$ cat src/rtl/mem_access_stage_pkg.sv
// Shared constants for the memory-access stage: access-width codes,
// FSM state encodings, byte-enable patterns and bus widths.
package mem_access_stage_pkg;

  localparam int ADDR_W = 32;
  localparam int DATA_W = 32;
  localparam int VREG_W = 5;
  localparam int PREG_W = 6;

  localparam logic [1:0] MEM_WIDTH_BYTE = 2'b00;
  localparam logic [1:0] MEM_WIDTH_HALF = 2'b01;
  localparam logic [1:0] MEM_WIDTH_WORD = 2'b10;

  localparam logic [1:0] ST_IDLE = 2'b00;
  localparam logic [1:0] ST_WAIT = 2'b01;
  localparam logic [1:0] ST_DONE = 2'b10;

  localparam logic [3:0] BE_BYTE0   = 4'b0001;
  localparam logic [3:0] BE_HALF_LO = 4'b0011;
  localparam logic [3:0] BE_HALF_HI = 4'b1100;
  localparam logic [3:0] BE_WORD    = 4'b1111;

endpackage

$ cat src/rtl/mem_access_stage_if.sv
// Data-memory port: registered request side driven by the stage,
// read data and one-cycle ack returned by the memory.
interface mem_access_stage_if;
  import mem_access_stage_pkg::*;

  logic              req;
  logic              we;
  logic [ADDR_W-1:0] addr;
  logic [3:0]        be;
  logic [DATA_W-1:0] wdata;
  logic [DATA_W-1:0] rdata;
  logic              ack;

  modport master (output req, we, addr, be, wdata, input rdata, ack);
  modport slave  (input req, we, addr, be, wdata, output rdata, ack);

endinterface

$ cat src/rtl/mem_access_stage_align.sv
// Combinational lane logic: byte enables and replicated store data,
// load lane extraction with sign/zero extension, misalignment detection.
module mem_access_stage_align
  import mem_access_stage_pkg::*;
(
  input  logic [1:0]        addr_lo,
  input  logic [1:0]        mem_width,
  input  logic              sign_extend,
  input  logic              mem_enable,
  input  logic [DATA_W-1:0] store_data,
  input  logic [DATA_W-1:0] rdata,
  output logic [3:0]        be,
  output logic [DATA_W-1:0] wdata,
  output logic [DATA_W-1:0] load_data,
  output logic              misaligned
);

  function automatic logic [DATA_W-1:0] extend_byte(input logic signed [7:0] b, input logic sx);
    logic signed [DATA_W-1:0] s;
    s = DATA_W'(b);
    return sx ? s : {{(DATA_W-8){1'b0}}, b};
  endfunction

  function automatic logic [DATA_W-1:0] extend_half(input logic signed [15:0] h, input logic sx);
    logic signed [DATA_W-1:0] s;
    s = DATA_W'(h);
    return sx ? s : {{(DATA_W-16){1'b0}}, h};
  endfunction

  // Lane selection for both directions; width code 11 behaves as a word.
  always_comb begin
    be        = BE_WORD;
    wdata     = store_data;
    load_data = rdata;
    case (mem_width)
      MEM_WIDTH_BYTE: begin
        be        = BE_BYTE0 << addr_lo;
        wdata     = {4{store_data[7:0]}};
        load_data = extend_byte(rdata[{addr_lo, 3'b000} +: 8], sign_extend);
      end
      MEM_WIDTH_HALF: begin
        be        = addr_lo[1] ? BE_HALF_HI : BE_HALF_LO;
        wdata     = {2{store_data[15:0]}};
        load_data = extend_half(addr_lo[1] ? rdata[31:16] : rdata[15:0], sign_extend);
      end
      MEM_WIDTH_WORD: begin
        be        = BE_WORD;
        wdata     = store_data;
        load_data = rdata;
      end
      default: begin
        be        = BE_WORD;
        wdata     = store_data;
        load_data = rdata;
      end
    endcase
  end

  // Halves need even addresses, words (and code 11) need word alignment.
  always_comb begin
    misaligned = mem_enable &
                 (((mem_width == MEM_WIDTH_HALF) & addr_lo[0]) |
                  (mem_width[1] & (addr_lo != 2'b00)));
  end

endmodule

$ cat src/rtl/mem_access_stage.sv
// Memory-access pipeline stage: issues one load/store per instruction on
// the req/ack data-memory port, stalls upstream until it completes, and
// selects the writeback value. A flush during an outstanding access lets
// the access finish but drops its result.
module mem_access_stage
  import mem_access_stage_pkg::*;
#(
  parameter int ADDR_WIDTH      = 32,
  parameter int DATA_WIDTH      = 32,
  parameter int FREE_LIST_WIDTH = 3
) (
  input  logic                       clk,
  input  logic                       rst_n,
  input  logic                       flush,
  input  logic                       pipe_stall,
  input  logic [31:0]                pc_in,
  input  logic [31:0]                inst_in,
  input  logic [ADDR_WIDTH-1:0]      alu_res_in,
  input  logic [1:0]                 mem_width_in,
  input  logic                       sign_extend_in,
  input  logic                       mem_rw_in,
  input  logic                       mem_enable_in,
  input  logic [DATA_WIDTH-1:0]      mem_write_in,
  input  logic                       wb_src_in,
  input  logic                       wb_reg_in,
  input  logic                       branch_in,
  input  logic [VREG_W-1:0]          virtual_write_addr_in,
  input  logic [PREG_W-1:0]          physical_write_addr_in,
  input  logic [FREE_LIST_WIDTH-1:0] active_list_index_in,
  mem_access_stage_if.master         dmem,
  output logic [DATA_WIDTH-1:0]      wb_data_out,
  output logic                       stall_req,
  output logic                       addr_error,
  output logic [31:0]                pc_out,
  output logic [31:0]                inst_out,
  output logic                       wb_reg_out,
  output logic                       branch_out,
  output logic [VREG_W-1:0]          virtual_write_addr_out,
  output logic [PREG_W-1:0]          physical_write_addr_out,
  output logic [FREE_LIST_WIDTH-1:0] active_list_index_out
);

  logic [1:0]            state;
  logic                  discard_q;
  logic [DATA_WIDTH-1:0] load_q;
  logic                  req_q;
  logic                  we_q;
  logic [ADDR_WIDTH-1:0] addr_q;
  logic [3:0]            be_q;
  logic [DATA_WIDTH-1:0] wdata_q;

  logic [3:0]            be_c;
  logic [DATA_WIDTH-1:0] wdata_c;
  logic [DATA_WIDTH-1:0] load_c;
  logic                  misaligned;
  logic                  issue;

  mem_access_stage_align u_align (
    .addr_lo     (alu_res_in[1:0]),
    .mem_width   (mem_width_in),
    .sign_extend (sign_extend_in),
    .mem_enable  (mem_enable_in),
    .store_data  (mem_write_in),
    .rdata       (dmem.rdata),
    .be          (be_c),
    .wdata       (wdata_c),
    .load_data   (load_c),
    .misaligned  (misaligned)
  );

  // Start a new access only for a live, aligned memory instruction.
  always_comb begin
    issue     = mem_enable_in & ~misaligned & ~flush;
    stall_req = ((state == ST_IDLE) & issue) | (state == ST_WAIT);
  end

  // Access sequencer: IDLE -> WAIT (bus held) -> DONE, or back to IDLE when discarded.
  always_ff @(posedge clk or negedge rst_n) begin
    if (!rst_n) begin
      state     <= ST_IDLE;
      discard_q <= 1'b0;
      load_q    <= '0;
      req_q     <= 1'b0;
      we_q      <= 1'b0;
      addr_q    <= '0;
      be_q      <= '0;
      wdata_q   <= '0;
    end else begin
      case (state)
        ST_IDLE: begin
          if (issue) begin
            state   <= ST_WAIT;
            req_q   <= 1'b1;
            we_q    <= mem_rw_in;
            addr_q  <= {alu_res_in[ADDR_WIDTH-1:2], 2'b00};
            be_q    <= be_c;
            wdata_q <= wdata_c;
          end
        end
        ST_WAIT: begin
          if (flush) begin
            discard_q <= 1'b1;
          end
          if (dmem.ack) begin
            req_q     <= 1'b0;
            we_q      <= 1'b0;
            load_q    <= load_c;
            state     <= (discard_q | flush) ? ST_IDLE : ST_DONE;
            discard_q <= 1'b0;
          end
        end
        ST_DONE: begin
          if (flush || !pipe_stall) begin
            state <= ST_IDLE;
          end
        end
        default: state <= ST_IDLE;
      endcase
    end
  end

  // Bus drive, writeback select and pass-through of the instruction's tags.
  always_comb begin
    dmem.req                = req_q;
    dmem.we                 = we_q;
    dmem.addr               = addr_q;
    dmem.be                 = be_q;
    dmem.wdata              = wdata_q;
    addr_error              = misaligned;
    wb_data_out             = (wb_src_in && (state == ST_DONE)) ? load_q : alu_res_in;
    wb_reg_out              = wb_reg_in & ~misaligned & ~discard_q;
    pc_out                  = pc_in;
    inst_out                = inst_in;
    branch_out              = branch_in;
    virtual_write_addr_out  = virtual_write_addr_in;
    physical_write_addr_out = physical_write_addr_in;
    active_list_index_out   = active_list_index_in;
  end

endmodule

$ cat src/flat_wrapper.sv
// flat-port wrapper written by rule: the top's interface ports become plain ports
module mem_access_stage_flat import mem_access_stage_pkg::*;
#(
  parameter int ADDR_WIDTH      = 32,
  parameter int DATA_WIDTH      = 32,
  parameter int FREE_LIST_WIDTH = 3
)
  (clk, rst_n, flush, pipe_stall, pc_in, inst_in, alu_res_in, mem_width_in, sign_extend_in, mem_rw_in, mem_enable_in, mem_write_in, wb_src_in, wb_reg_in, branch_in, virtual_write_addr_in, physical_write_addr_in, active_list_index_in, wb_data_out, stall_req, addr_error, pc_out, inst_out, wb_reg_out, branch_out, virtual_write_addr_out, physical_write_addr_out, active_list_index_out, dmem_req, dmem_we, dmem_addr, dmem_be, dmem_wdata, dmem_rdata, dmem_ack);
  mem_access_stage_if dmem_i ();
  input  logic clk;
  input  logic rst_n;
  input  logic flush;
  input  logic pipe_stall;
  input  logic [31:0] pc_in;
  input  logic [31:0] inst_in;
  input  logic [ADDR_WIDTH-1:0] alu_res_in;
  input  logic [1:0] mem_width_in;
  input  logic sign_extend_in;
  input  logic mem_rw_in;
  input  logic mem_enable_in;
  input  logic [DATA_WIDTH-1:0] mem_write_in;
  input  logic wb_src_in;
  input  logic wb_reg_in;
  input  logic branch_in;
  input  logic [VREG_W-1:0] virtual_write_addr_in;
  input  logic [PREG_W-1:0] physical_write_addr_in;
  input  logic [FREE_LIST_WIDTH-1:0] active_list_index_in;
  output logic [DATA_WIDTH-1:0] wb_data_out;
  output logic stall_req;
  output logic addr_error;
  output logic [31:0] pc_out;
  output logic [31:0] inst_out;
  output logic wb_reg_out;
  output logic branch_out;
  output logic [VREG_W-1:0] virtual_write_addr_out;
  output logic [PREG_W-1:0] physical_write_addr_out;
  output logic [FREE_LIST_WIDTH-1:0] active_list_index_out;
  output wire logic [$bits(dmem_i.req)-1:0] dmem_req;
  output wire logic [$bits(dmem_i.we)-1:0] dmem_we;
  output wire logic [$bits(dmem_i.addr)-1:0] dmem_addr;
  output wire logic [$bits(dmem_i.be)-1:0] dmem_be;
  output wire logic [$bits(dmem_i.wdata)-1:0] dmem_wdata;
  input wire logic [$bits(dmem_i.rdata)-1:0] dmem_rdata;
  input wire logic [$bits(dmem_i.ack)-1:0] dmem_ack;
  assign dmem_req = dmem_i.req;
  assign dmem_we = dmem_i.we;
  assign dmem_addr = dmem_i.addr;
  assign dmem_be = dmem_i.be;
  assign dmem_wdata = dmem_i.wdata;
  assign dmem_i.rdata = dmem_rdata;
  assign dmem_i.ack = dmem_ack;
  mem_access_stage #(.ADDR_WIDTH(ADDR_WIDTH), .DATA_WIDTH(DATA_WIDTH), .FREE_LIST_WIDTH(FREE_LIST_WIDTH)) u_core (.clk(clk), .rst_n(rst_n), .flush(flush), .pipe_stall(pipe_stall), .pc_in(pc_in), .inst_in(inst_in), .alu_res_in(alu_res_in), .mem_width_in(mem_width_in), .sign_extend_in(sign_extend_in), .mem_rw_in(mem_rw_in), .mem_enable_in(mem_enable_in), .mem_write_in(mem_write_in), .wb_src_in(wb_src_in), .wb_reg_in(wb_reg_in), .branch_in(branch_in), .virtual_write_addr_in(virtual_write_addr_in), .physical_write_addr_in(physical_write_addr_in), .active_list_index_in(active_list_index_in), .dmem(dmem_i), .wb_data_out(wb_data_out), .stall_req(stall_req), .addr_error(addr_error), .pc_out(pc_out), .inst_out(inst_out), .wb_reg_out(wb_reg_out), .branch_out(branch_out), .virtual_write_addr_out(virtual_write_addr_out), .physical_write_addr_out(physical_write_addr_out), .active_list_index_out(active_list_index_out));
endmodule
$ cat config.mk
export PLATFORM = ihp-sg13g2
export DESIGN_NAME = mem_access_stage_flat
export DESIGN_NICKNAME = d
export VERILOG_FILES = /design/src/rtl/mem_access_stage_pkg.sv /design/src/rtl/mem_access_stage_if.sv /design/src/rtl/mem_access_stage_align.sv /design/src/rtl/mem_access_stage.sv /design/src/flat_wrapper.sv
export SDC_FILE = /design/constraint.sdc
export NUM_CORES = 1
export LEC_CHECK = 0
export BUFFER_PORTS_ARGS = -buffer_cell sg13g2_buf_2
export CAP_MARGIN = 25
export CORE_MARGIN = 20
export CORE_UTILIZATION = 41
export DETAILED_ROUTE_END_ITERATION = 12
export PLACE_DENSITY = 0.78
export SYNTH_ARGS = -nofsm -noshare
export SYNTH_HDL_FRONTEND = slang
export SYNTH_SLANG_ARGS = --single-unit
$ cat constraint.sdc
create_clock -name clk -period 0.9 [get_ports clk]
set_input_delay 0.045 -clock clk [delete_from_list [all_inputs] [get_ports clk]]
set_output_delay 0.045 -clock clk [all_outputs]
set_load 0.005 [all_outputs]
-- Word level (Yosys, flattened, before mapping)
Cells that the tools add are included.
- input bits: 187
- logic and storage cells: 63
- register bits after elaboration: 103
- output and inout bits: 184
- bitwise gates (word level): 14
- muxes and demuxes: 20
- shift-type cells: 2
- reductions and logical operators: 13
- eq/ne operators: 6
- operators by type and width (cell ; number):
    $pmux W32 S2 ; 2
    $mux W32 ; 3
    $shiftx A32 B6 Y8 ; 1
    $mux W16 ; 1
    $and A1 B1 Y1 ; 8
    $mux W2 ; 4
    $pmux W4 S2 ; 1
    $pmux W2 S3 ; 1
    $reduce_and A2 Y1 ; 3
    $reduce_and A3 Y1 ; 2
    $reduce_bool A2 Y1 ; 3
    $mux W1 ; 5
    $eq A2 B1 Y1 const B ; 2
    $logic_not A2 Y1 ; 2
    $mux W4 ; 1
    $ne A2 B1 Y1 const B ; 2
    $pmux W1 S2 ; 2
    $shl A1 B2 Y4 const A ; 1
    $not A1 Y1 ; 3
    $or A1 B1 Y1 ; 3
    $eq A2 B2 Y1 const B ; 1
    $ne A2 B2 Y1 const B ; 1
    $logic_and A1 B1 Y1 ; 1
    $logic_not A1 Y1 ; 1
    $logic_or A1 B1 Y1 ; 1

-- Longest topological paths before layout
Gate-level depths: netlist of the first run.
- depth after elaboration: 9
- gate-level depth with buffers: 7
- mapped depth without buffers: 4

-- By module
A second synthesis of the first run with hierarchy kept.
- cell total of the unflattened synthesis: 545
- area, all modules: 10522.9 um2
- modules (own cells, without submodules) (module ; cells an instance ; times used ; seq. area each (um2) ; area each (um2)):
    mem_access_stage ; 351 ; 1 ; 5045.8 ; 8622.0
    mem_access_stage_align ; 194 ; 1 ; 0.0 ; 1900.9

-- Worst setup path before layout of the first run
OpenSTA, ideal clock, no wires.
- kind: reg2reg
- start point: register u_core.state[0]
- end point: register u_core.load_q[2]
- slack: 28 ps
- stages on the path, launching flop included: 6
- path buffers: 2
- clock period less this slack: 872 ps
- setup time: 128 ps
- data required time: 772 ps
- arrival time: 744 ps
- path through: dfrbpq_1 > nor2b_2 > nand2_1 > buf_2 > buf_1 > o21ai_1
- longest elaborated chain between the ends: 2
- RTL lines (what ; line ; source):
    from (decl) ; mem_access_stage.sv:43 ; logic [1:0] state;
    from (signal assigned) ; mem_access_stage.sv:108 ; state <= (discard_q | flush) ? ST_IDLE : ST_DONE;
    $eq A2 B1 Y1 ; mem_access_stage.sv:89 ; case (state)
    $reduce_and A2 Y1 (no line) ; -- ;
    to (signal assigned) ; mem_access_stage.sv:107 ; load_q <= load_c;
    to (decl) ; mem_access_stage.sv:45 ; logic [DATA_WIDTH-1:0] load_q;
No other way between the ends.
A chain may end at the register's enable or synchronous reset.

-- Final worst setup path of the first run
- start point: register u_core.state[1]
- end point: output wb_data_out[9]
- longest elaborated chain between the ends: 3
- RTL lines (what ; line ; source):
    $eq A2 B2 Y1 ; mem_access_stage.sv:130 ; wb_data_out = (wb_src_in && (state == ST_DONE)) ? load_q : alu_res_in;
    $logic_and A1 B1 Y1 ; mem_access_stage.sv:130 ;
    $mux W32 ; mem_access_stage.sv:130 ;
    to (decl) ; flat_wrapper.sv:28 ; output logic [DATA_WIDTH-1:0] wb_data_out;
No other way between the ends.

==> impl_metrics.toml, run 1 <==
[logic_synthesis]
synth_seq_cells = 103
synth_most_common_cell = "dfrbpq_1"
synth_common_cells = "103 x dfrbpq_1, 100 x buf_1, 81 x mux2_1"
yosysTopAreaCellShare_pct = 49.9
synth_area_leaders = "dfrbpq_1 50%, mux2_1 15%, buf_1 7.2%"
netlist_area_um2 = 10100
ys_seq_area_share_pct = 49.9
synth_top_area_cell = "dfrbpq_1"
ys.warnings.count = 1
synthesis.area_per_instance_um2 = 17.0
ys_types = 25
postSynthCellCount = 595
synth_flop_cell = "dfrbpq_1"

[layout]
drive_gt1_share_pct = 34.8
nets = 1095
antenna_cells = 0
areaGrowthSynthToFinish_pct = 48.8
finalNonFillerCells = 915
finalInstanceArea_um2 = 15100

[worst_hold_path]
hp-class = "input pin to register"
hp-start = "mem_write_in[20]"

[timing]
rsz0062_at_grt = "yes"
finalCritPeriodShare_pct = 144
finClkSkew_ns = 0.00373
drv_slew = 0
finalSetupTns_ns = -26.55
relSlewSlack_pct = 90.9
setup_viol = 135
fin_crit_ns = 1.30
fin_ws_ns = -0.395
max_freq_ghz = 0.772
drv_fanout = 1
worst_pin_slew_ns = 0.227
hold_viol_final = 0

[die]
num_rows = 40
initial_utilization_pct = 42.8
ios = 371
die_h_um = 197
die_area_um2 = 38900
die_w_um = 197
fp.coreArea_um2 = 23700
tapCellCount = 0

[detailed_routing]
drt_iter0_drc = 361
ant_nets = 0
drc = 0
wl_per_cell_um = 33.6
drtPass1Iterations = 5
via_per_inst = 5.97
via_count = 5459
wl_um = 30800

[power_and_ir_drop]
netSwitchingFraction_pct = 19.9
power.total_mw = 15.3
combPwrFrac_pct = 19.2
p_int_mw = 12.3
p_seq_share_pct = 54.2
vdd_drop_max_mv = 9.69
switchingPower_mw = 3.05
p_leak_nw = 703
clkPwrFrac_pct = 26.6
p_per_area_nw_per_um2 = 1020

[critical_path]
crit_type = "register to primary output"
cp.required_ns = 0.85
end_kind = "primary output"
r2r_start = "u_core.state[1]$_DFFE_PN0P_"
arrival_ns = 1.25
critPathMaxFanout = 6
start_kind = "register"
crit_start = "u_core.state[1]$_DFFE_PN0P_"

[grt]
grt-ovfl-total = 0
grt_pass1_vias = 5442
grt_pass1_wl_um = 42400
grtUsageTotal_pct = 9.83
grt_max_degree = 17
antenna_found_initial = 0

[place]
dp_cells = 805
place.gp.congestion = 0.586
dpl-instance-area_um2 = 12400
dp_slack_ns = -0.185
place_hpwl_um = 21600
io_buffers = 210

[clocking]
cts_root_buf = "buf_8"
numCtsBuffers = 17
numClockSinks = 103
path_clk_slew_ns = 0.03
clockBufferDepth = 2
insertion_delay_ns = 0.30
cts_tree = "built"
cts-htree-levels = 4

[flow_run]
max-cap-violations = 0

[status]
status = "complete, but fails checks"
violations = "fanout limit, setup timing"
==> power by group through the flow <==
stage	Clock [mW]	Combinational, mW	Sequential [mW]
detailed placement	0	2.56	8.35
finish	4.08	2.95	8.32
global route	4.31	3.19	8.41
CTS	4.09	2.83	8.31
global placement	0	2.52	8.32
floorplan	0	1.19	8.28
==> cell usage in the layout (no fill, tap or decap), drive strengths merged <==
| cell | synthesis | layout |
|---|---|---|
| inv | 32 | 41 |
| or2 | 3 | 3 |
| nand4 | 2 | 2 |
| buf | 123 | 365 |
| mux2 | 81 | 81 |
| nor3 | 2 | 2 |
| a21o | 9 | 9 |
| dlygate4sd3 | 0 | 68 |
| a21oi | 38 | 38 |
| nor2 | 4 | 4 |
| nand3 | 2 | 2 |
| nand2b | 1 | 1 |
| and3 | 8 | 8 |
| o21ai | 55 | 55 |
| a221oi | 16 | 16 |
| nand2 | 55 | 55 |
| a22oi | 27 | 27 |
| and2 | 10 | 10 |
| dfrbpq | 103 | 103 |
| tielo | 1 | 2 |
| nor2b | 23 | 23 |
==> timing repair <==
item,in CTS,in global routing
hold buffers,66,2
pin swaps,10,16
endpoints found under the setup margin,117,132
endpoints found under the hold margin,69,2
setup buffers,7,10
cloned,0,0
gates resized for setup,39,31
==> critical path: stages (launching register included) <==
cell,delay [ns]
dfrbpq_2,0.18
nor2b_2,0.12
nand2_2,0.07
buf_8,0.10
buf_16,0.08
buf_16,0.07
o21ai_1,0.18
buf_2,0.15
==> registers in the layout, summed over array words and instances (netlist names) <==
| signal | count |
|---|---|
| u_core.dmem.we | 1 |
| u_core.load_q | 32 |
| u_core.dmem.req | 1 |
| u_core.discard_q | 1 |
| u_core.state | 2 |
| u_core.dmem.wdata | 32 |
| u_core.dmem.addr | 30 |
| u_core.dmem.be | 4 |
==> metrics by stage <==
step	util, %	hold WS [ns]
finish	63.7	0.00982
global route	63.7	-0.000157
CTS	61.7	0.000130
detailed placement	52.3	0.0900
global placement	52.3	0.0900
floorplan	-	0.101
==> final timing paths <==
check	endpoint	slack, ns	depth (start not counted)
min in group asynchronous	u_core.dmem.addr[17]$_DFFE_PN0P_	0.06	2
hold / removal	u_core.dmem.wdata[20]$_DFFE_PN0P_	0.01	4
max in group asynchronous	u_core.dmem.wdata[19]$_DFFE_PN0P_	0.38	4
hold reg to reg	u_core.dmem.wdata[17]$_DFFE_PN0P_	0.28	2
setup reg to reg	u_core.dmem.addr[4]$_DFFE_PN0P_	-0.21	9
setup / recovery	wb_data_out[9]	-0.40	7
==> final cells by class <==
type / instances / area [µm²]
sequential: 103 / 5050
tie: 2 / 14.5
timing repair buffer: 416 / 5070
clock buffer: 17 / 749
clock inverter: 9 / 49.0
inverter: 32 / 174
multi-input combinational: 336 / 3950
fill: 1073 / 8600
==> cells by family after synthesis <==
logic type / count (synthesis) / share of synthesized area (%)
mux: 81 / 14.5
compound gates: 145 / 14.7
simple gates: 110 / 9.27
flops: 103 / 49.9
other cells: 1 / 0.0717
buf+inv: 155 / 11.6
==> metal layers <==
metal | global-route usage, % | vias up | wire [µm]
Metal5 | 0 | - | 5
Metal1 | - | 2688 | -
Metal3 | 14.6 | 280 | 12700
Metal2 | 24.6 | 2487 | 16100
Metal4 | 1.48 | 4 | 1950
Power figures use the tool's default switching activity.
==> inputs of run 2 (changes only) <==
Settings changed: CELL_PAD_IN_SITES_DETAIL_PLACEMENT set to 1, CELL_PAD_IN_SITES_GLOBAL_PLACEMENT set to 1, CORE_UTILIZATION 41 to 31, PLACE_DENSITY 0.78 to unset, PLACE_DENSITY_LB_ADDON set to 0.1.
==> run 2 against run 1 <==
The flow still finishes with violations (fanout limit, setup timing); flip-flop and latch count is the same; wire length grew 4.8%; sequential power is essentially flat; die area grew 25%; clock power is essentially flat; critical path type unchanged; critical endpoint is now wb_data_out[30]; largest cell class unchanged.
==> impl_metrics.toml, run 2 (synthesis results as in run 1) <==
[critical_path]
rrSetupSlack_ns = -0.29
start_kind = "register"
arrival_ns = 1.26
crit_type = "register to primary output"
crit_start = "u_core.state[0]$_DFFE_PN0P_"
end_kind = "primary output"
critPathMaxFanout = 7
r2r-end = "u_core.state[1]$_DFFE_PN0P_"
r2r_cells = 14
cp.required_ns = 0.85
cp-endpoint = "wb_data_out[30]"
r2r_start = "u_core.state[0]$_DFFE_PN0P_"

[clocking]
insertion_delay_ns = 0.31
numClockSinks = 103
clockBufferDepth = 2
cts_root_buf = "buf_8"
path_clk_slew_ns = 0.03
cts_tree = "built"
cts-htree-levels = 4
numCtsBuffers = 17

[timing]
fin_ws_ns = -0.400
max_freq_ghz = 0.769
finalCritPeriodShare_pct = 144
rsz0062_at_grt = "yes"
worst_pin_slew_ns = 0.238
drv_slew = 0
drv_fanout = 1
hold_viol_final = 0
finalSetupTns_ns = -25.03
setup_viol = 134
finClkSkew_ns = 0.00705
relSlewSlack_pct = 90.5
fin_crit_ns = 1.30

[die]
tapCellCount = 0
initial_utilization_pct = 31.6
die_area_um2 = 48700
die_h_um = 221
ios = 371
fp.coreArea_um2 = 32100
die_w_um = 221
num_rows = 47

[layout]
fillCellCount = 2070
nets = 1110
antenna_cells = 0
drive_gt1_share_pct = 36.6
final_common_cell = "buf_2"
multi_input_area_um2 = 4010
final_cell_mix = "225 x buf_2, 102 x dfrbpq_1, 81 x mux2_1, 77 x dlygate4sd3_1, 61 x buf_1"
areaGrowthSynthToFinish_pct = 56.7
regArea_um2 = 5050

[detailed_routing]
drtPass1Iterations = 4
via_count = 5268
via_per_inst = 5.66
ant_nets = 0
drt_iter0_drc = 251
drc = 0
wl_um = 32200
wl_per_cell_um = 34.7

[place]
io_buffers = 210
place_hpwl_um = 25600
place.gp.congestion = 0.545
dp_slack_ns = -0.178

[status]
violations = "fanout limit, setup timing"
status = "complete, but fails checks"

[power_and_ir_drop]
combPwrFrac_pct = 20.1
p_per_area_nw_per_um2 = 982
p_leak_nw = 1100
vdd_drop_max_mv = 25.7
clkPwrFrac_pct = 26.3
p_int_mw = 12.5
switchingPower_mw = 3.10
p_seq_share_pct = 53.5
netSwitchingFraction_pct = 19.9

[grt]
antenna_found_initial = 0
grt_pass1_vias = 5961
grt_max_degree = 17
grt_pass1_wl_um = 47000
grt-ovfl-total = 0
grtUsageTotal_pct = 8.77

[flow_run]
max-cap-violations = 0

[worst_hold_path]
hp-class = "input pin to register"
run 2: changes by cell type in the layout (fill, tap and decap cells not counted), sizes merged:
cell / before / now
buf: 365 / 371
dlygate4sd3: 68 / 77
run 2: routing by layer:
| layer | GRT usage (%) | vias up | routed length, µm |
|---|---|---|---|
| Metal4 | 0.301 | 0 | 392 |
| Metal2 | 21.9 | 2446 | 17800 |
| Metal1 | - | 2729 | - |
| Metal3 | 13.8 | 93 | 14000 |
| Metal5 | 0 | - | 0 |
run 2: what timing repair did:
action / 4_1_cts / 5_1_grt
endpoints found under the setup margin: 132 / 135
hold buffers: 75 / 2
pin swaps: 29 / 27
hold endpoints to repair: 75 / 4
resized for setup: 83 / 50
setup buffers: 19 / 13
run 2: worst min path at each step:
stage                          start                                end  slack (ns)  cells after the start
global placement         inst_in[12]                       inst_out[12]        0.09                      0
detailed placement       inst_in[12]                       inst_out[12]        0.09                      0
finish                 dmem_rdata[1]       u_core.load_q[1]$_DFFE_PN0P_        0.02                      3
global route        mem_write_in[28]  u_core.dmem.wdata[28]$_DFFE_PN0P_        0.01                      4
CTS                 mem_write_in[28]  u_core.dmem.wdata[28]$_DFFE_PN0P_      0.0001                      4
floorplan                      flush        u_core.state[1]$_DFFE_PN0P_        0.10                      1
run 2: power groups by stage:
stage          clock, mW  sequential (mW)  combinational [mW]
2_1_floorplan          0             8.28                1.19
3_3_place_gp           0             8.37                2.58
3_5_place_dp           0             8.38                2.66
4_1_cts             4.20             8.34                3.05
5_1_grt             4.37             8.44                3.44
6_report            4.10             8.33                3.13
run 2: through the flow:
step | power [mW] | cells | area [µm²] | hold WS, ns | utilization (%)
5_1_grt | 16.2 | 930 | 15900 | 0.0123 | 49.5
4_1_cts | 15.6 | 923 | 15300 | 0.000116 | 47.7
6_report | 15.6 | 930 | 15900 | 0.0171 | 49.5
2_1_floorplan | 9.46 | 596 | 10100 | 0.101 | -
3_3_place_gp | 11.0 | 803 | 12400 | 0.0900 | 38.7
3_5_place_dp | 11.0 | 803 | 12400 | 0.0900 | 38.7
run 2: final cells by class:
type / instances / share of cell area (%)
timing repair buffer: 431 / 36.7
sequential: 103 / 31.8
multi-input combinational: 336 / 25.3
clock buffer: 17 / 4.73
inverter: 32 / 1.10
clock inverter: 9 / 0.309
tie: 2 / 0.0915
run 2: worst max-delay path, cell delays in order (launching register included):
cell and delay, ns:
dfrbpq_2 0.19, buf_8 0.07, nor2b_2 0.05, buf_1 0.08, nand2_2 0.05, buf_8 0.10
buf_1 0.09, buf_8 0.08, o21ai_1 0.11, buf_2 0.12
==> inputs of run 3 (changes only) <==
Settings changed: SKIP_CTS_REPAIR_TIMING set to 1.
==> run 3 against run 2 <==
The run ends with hold timing, fanout limit, setup timing unresolved; largest power group unchanged; flip-flop and latch count stayed put; power shrank 1.8%; critical path type unchanged; clock skew about the same; die area unchanged.
==> impl_metrics.toml, run 3 (synthesis results as in run 1) <==
[flow_run]
max-cap-violations = 0

[critical_path]
cpMostUsedCell = "buf_8"
start_kind = "register"
crit_type = "register to primary output"
arrival_ns = 1.17
end_kind = "primary output"
cp.required_ns = 0.85
cp_cell_sequence = "buf_8 -> nor2b_2 -> nand2_2 -> buf_8 -> buf_16 -> buf_8 -> o21ai_1 -> buf_2"
slowest_delay_ns = 0.19
critPathMaxFanout = 8
slowest_stage = "dfrbpq_2"

[die]
initial_utilization_pct = 31.6
die_w_um = 221
tapCellCount = 0
fp.coreArea_um2 = 32100
num_rows = 47
ios = 371
die_h_um = 221
die_area_um2 = 48700

[detailed_routing]
wl_per_cell_um = 34.8
wl_um = 31600
drtPass1Iterations = 4
ant_nets = 0
via_count = 5182
drt_iter0_drc = 210
via_per_inst = 5.71
drc = 0

[timing]
setup_viol = 131
finalSetupTns_ns = -15.40
fin_crit_ns = 1.22
rsz0062_at_grt = "yes"
finClkSkew_ns = 0.00669
finalCritPeriodShare_pct = 135
hold_slack_ns = -0.00118
fin_ws_ns = -0.318
max_freq_ghz = 0.821
drv_slew = 0
worst_pin_slew_ns = 0.233
drv_fanout = 1
hold_viol_final = 1
relSlewSlack_pct = 90.7

[layout]
final_cell_mix = "225 x buf_2, 101 x dfrbpq_1, 81 x mux2_1, 69 x dlygate4sd3_1, 63 x buf_1"
drive_gt1_share_pct = 34.4
finalNonFillerCells = 908
final_common_cell = "buf_2"
nets = 1088
finalInstanceArea_um2 = 14700
antenna_cells = 0
fin_util_pct = 45.9
areaGrowthSynthToFinish_pct = 45.4
fillCellCount = 2118

[status]
violations = "hold timing, fanout limit, setup timing"
status = "complete, but fails checks"

[clocking]
cts_tree = "built"
path_clk_slew_ns = 0.03
insertion_delay_ns = 0.30
clockBufferDepth = 2
cts_root_buf = "buf_8"
cts-htree-levels = 4
numCtsBuffers = 17
numClockSinks = 103

[worst_hold_path]
hp-class = "input pin to register"

[power_and_ir_drop]
power.total_mw = 15.3
p_per_area_nw_per_um2 = 1040
vdd_drop_max_mv = 26.2
p_leak_nw = 1140

[grt]
grt_max_degree = 17
grtUsageTotal_pct = 8.22
grt_pass1_vias = 5537
grt_pass1_wl_um = 43700
antenna_found_initial = 0
grt-ovfl-total = 0

[place]
dp_slack_ns = -0.178
io_buffers = 210
dpl-instance-area_um2 = 12400
place_hpwl_um = 25600
dp_cells = 803
place.gp.congestion = 0.545
-- run 3: changes by cell type in the layout (fill, tap and decap cells not counted), sizes merged --
cell and change:
buf -14, dlygate4sd3 -8
-- run 3: layer usage --
layer / share of wire [%] / vias up / track usage [%] / routed length (µm)
Metal1: - / 2681 / - / -
Metal5: 0 / - / 0 / 0
Metal3: 44 / 86 / 13.5 / 14000
Metal4: 1.5 / 0 / 0.301 / 484
Metal2: 54 / 2415 / 19.8 / 17200
-- run 3: cell type report --
class                           instances  area (µm²)  share of cell area, %
Inverter                               32         174                   1.18
Clock buffer                           17         749                   5.09
Sequential cell                       103        5050                   34.3
Multi-Input combinational cell        336        3950                   26.8
Clock inverter                          9        49.0                  0.333
Timing Repair Buffer                  409        4730                   32.1
Tie cell                                2        14.5                 0.0986
-- run 3: critical path, delay by kind of cell, from the launching register on --
family | cells | cell delay [ns]
buf+inv | 5 | 0.43
flops | 1 | 0.19
simple gates | 2 | 0.12
compound gates | 1 | 0.12
-- run 3: where the power goes --
group	switching (mW)	internal, mW
Sequential	0.404	7.91
Combinational	1.23	1.64
Clock	1.40	2.69
-- run 3: worst paths after layout --
| kind | startpoint | end | slack, ns | depth (start not counted) |
|---|---|---|---|---|
| min in group asynchronous | rst_n | u_core.dmem.wdata[26]$_DFFE_PN0P_ | 0.38 | 2 |
| setup / recovery | u_core.state[0]$_DFFE_PN0P_ | wb_data_out[13] | -0.32 | 8 |
| hold / removal | dmem_rdata[12] | u_core.load_q[12]$_DFFE_PN0P_ | -0.001 | 3 |
| max in group asynchronous | rst_n | u_core.load_q[21]$_DFFE_PN0P_ | 0.21 | 4 |
| setup reg to reg | u_core.state[0]$_DFFE_PN0P_ | u_core.load_q[9]$_DFFE_PN0P_ | -0.11 | 7 |
| hold reg to reg | u_core.dmem.wdata[20]$_DFFE_PN0P_ | u_core.dmem.wdata[20]$_DFFE_PN0P_ | 0.29 | 2 |
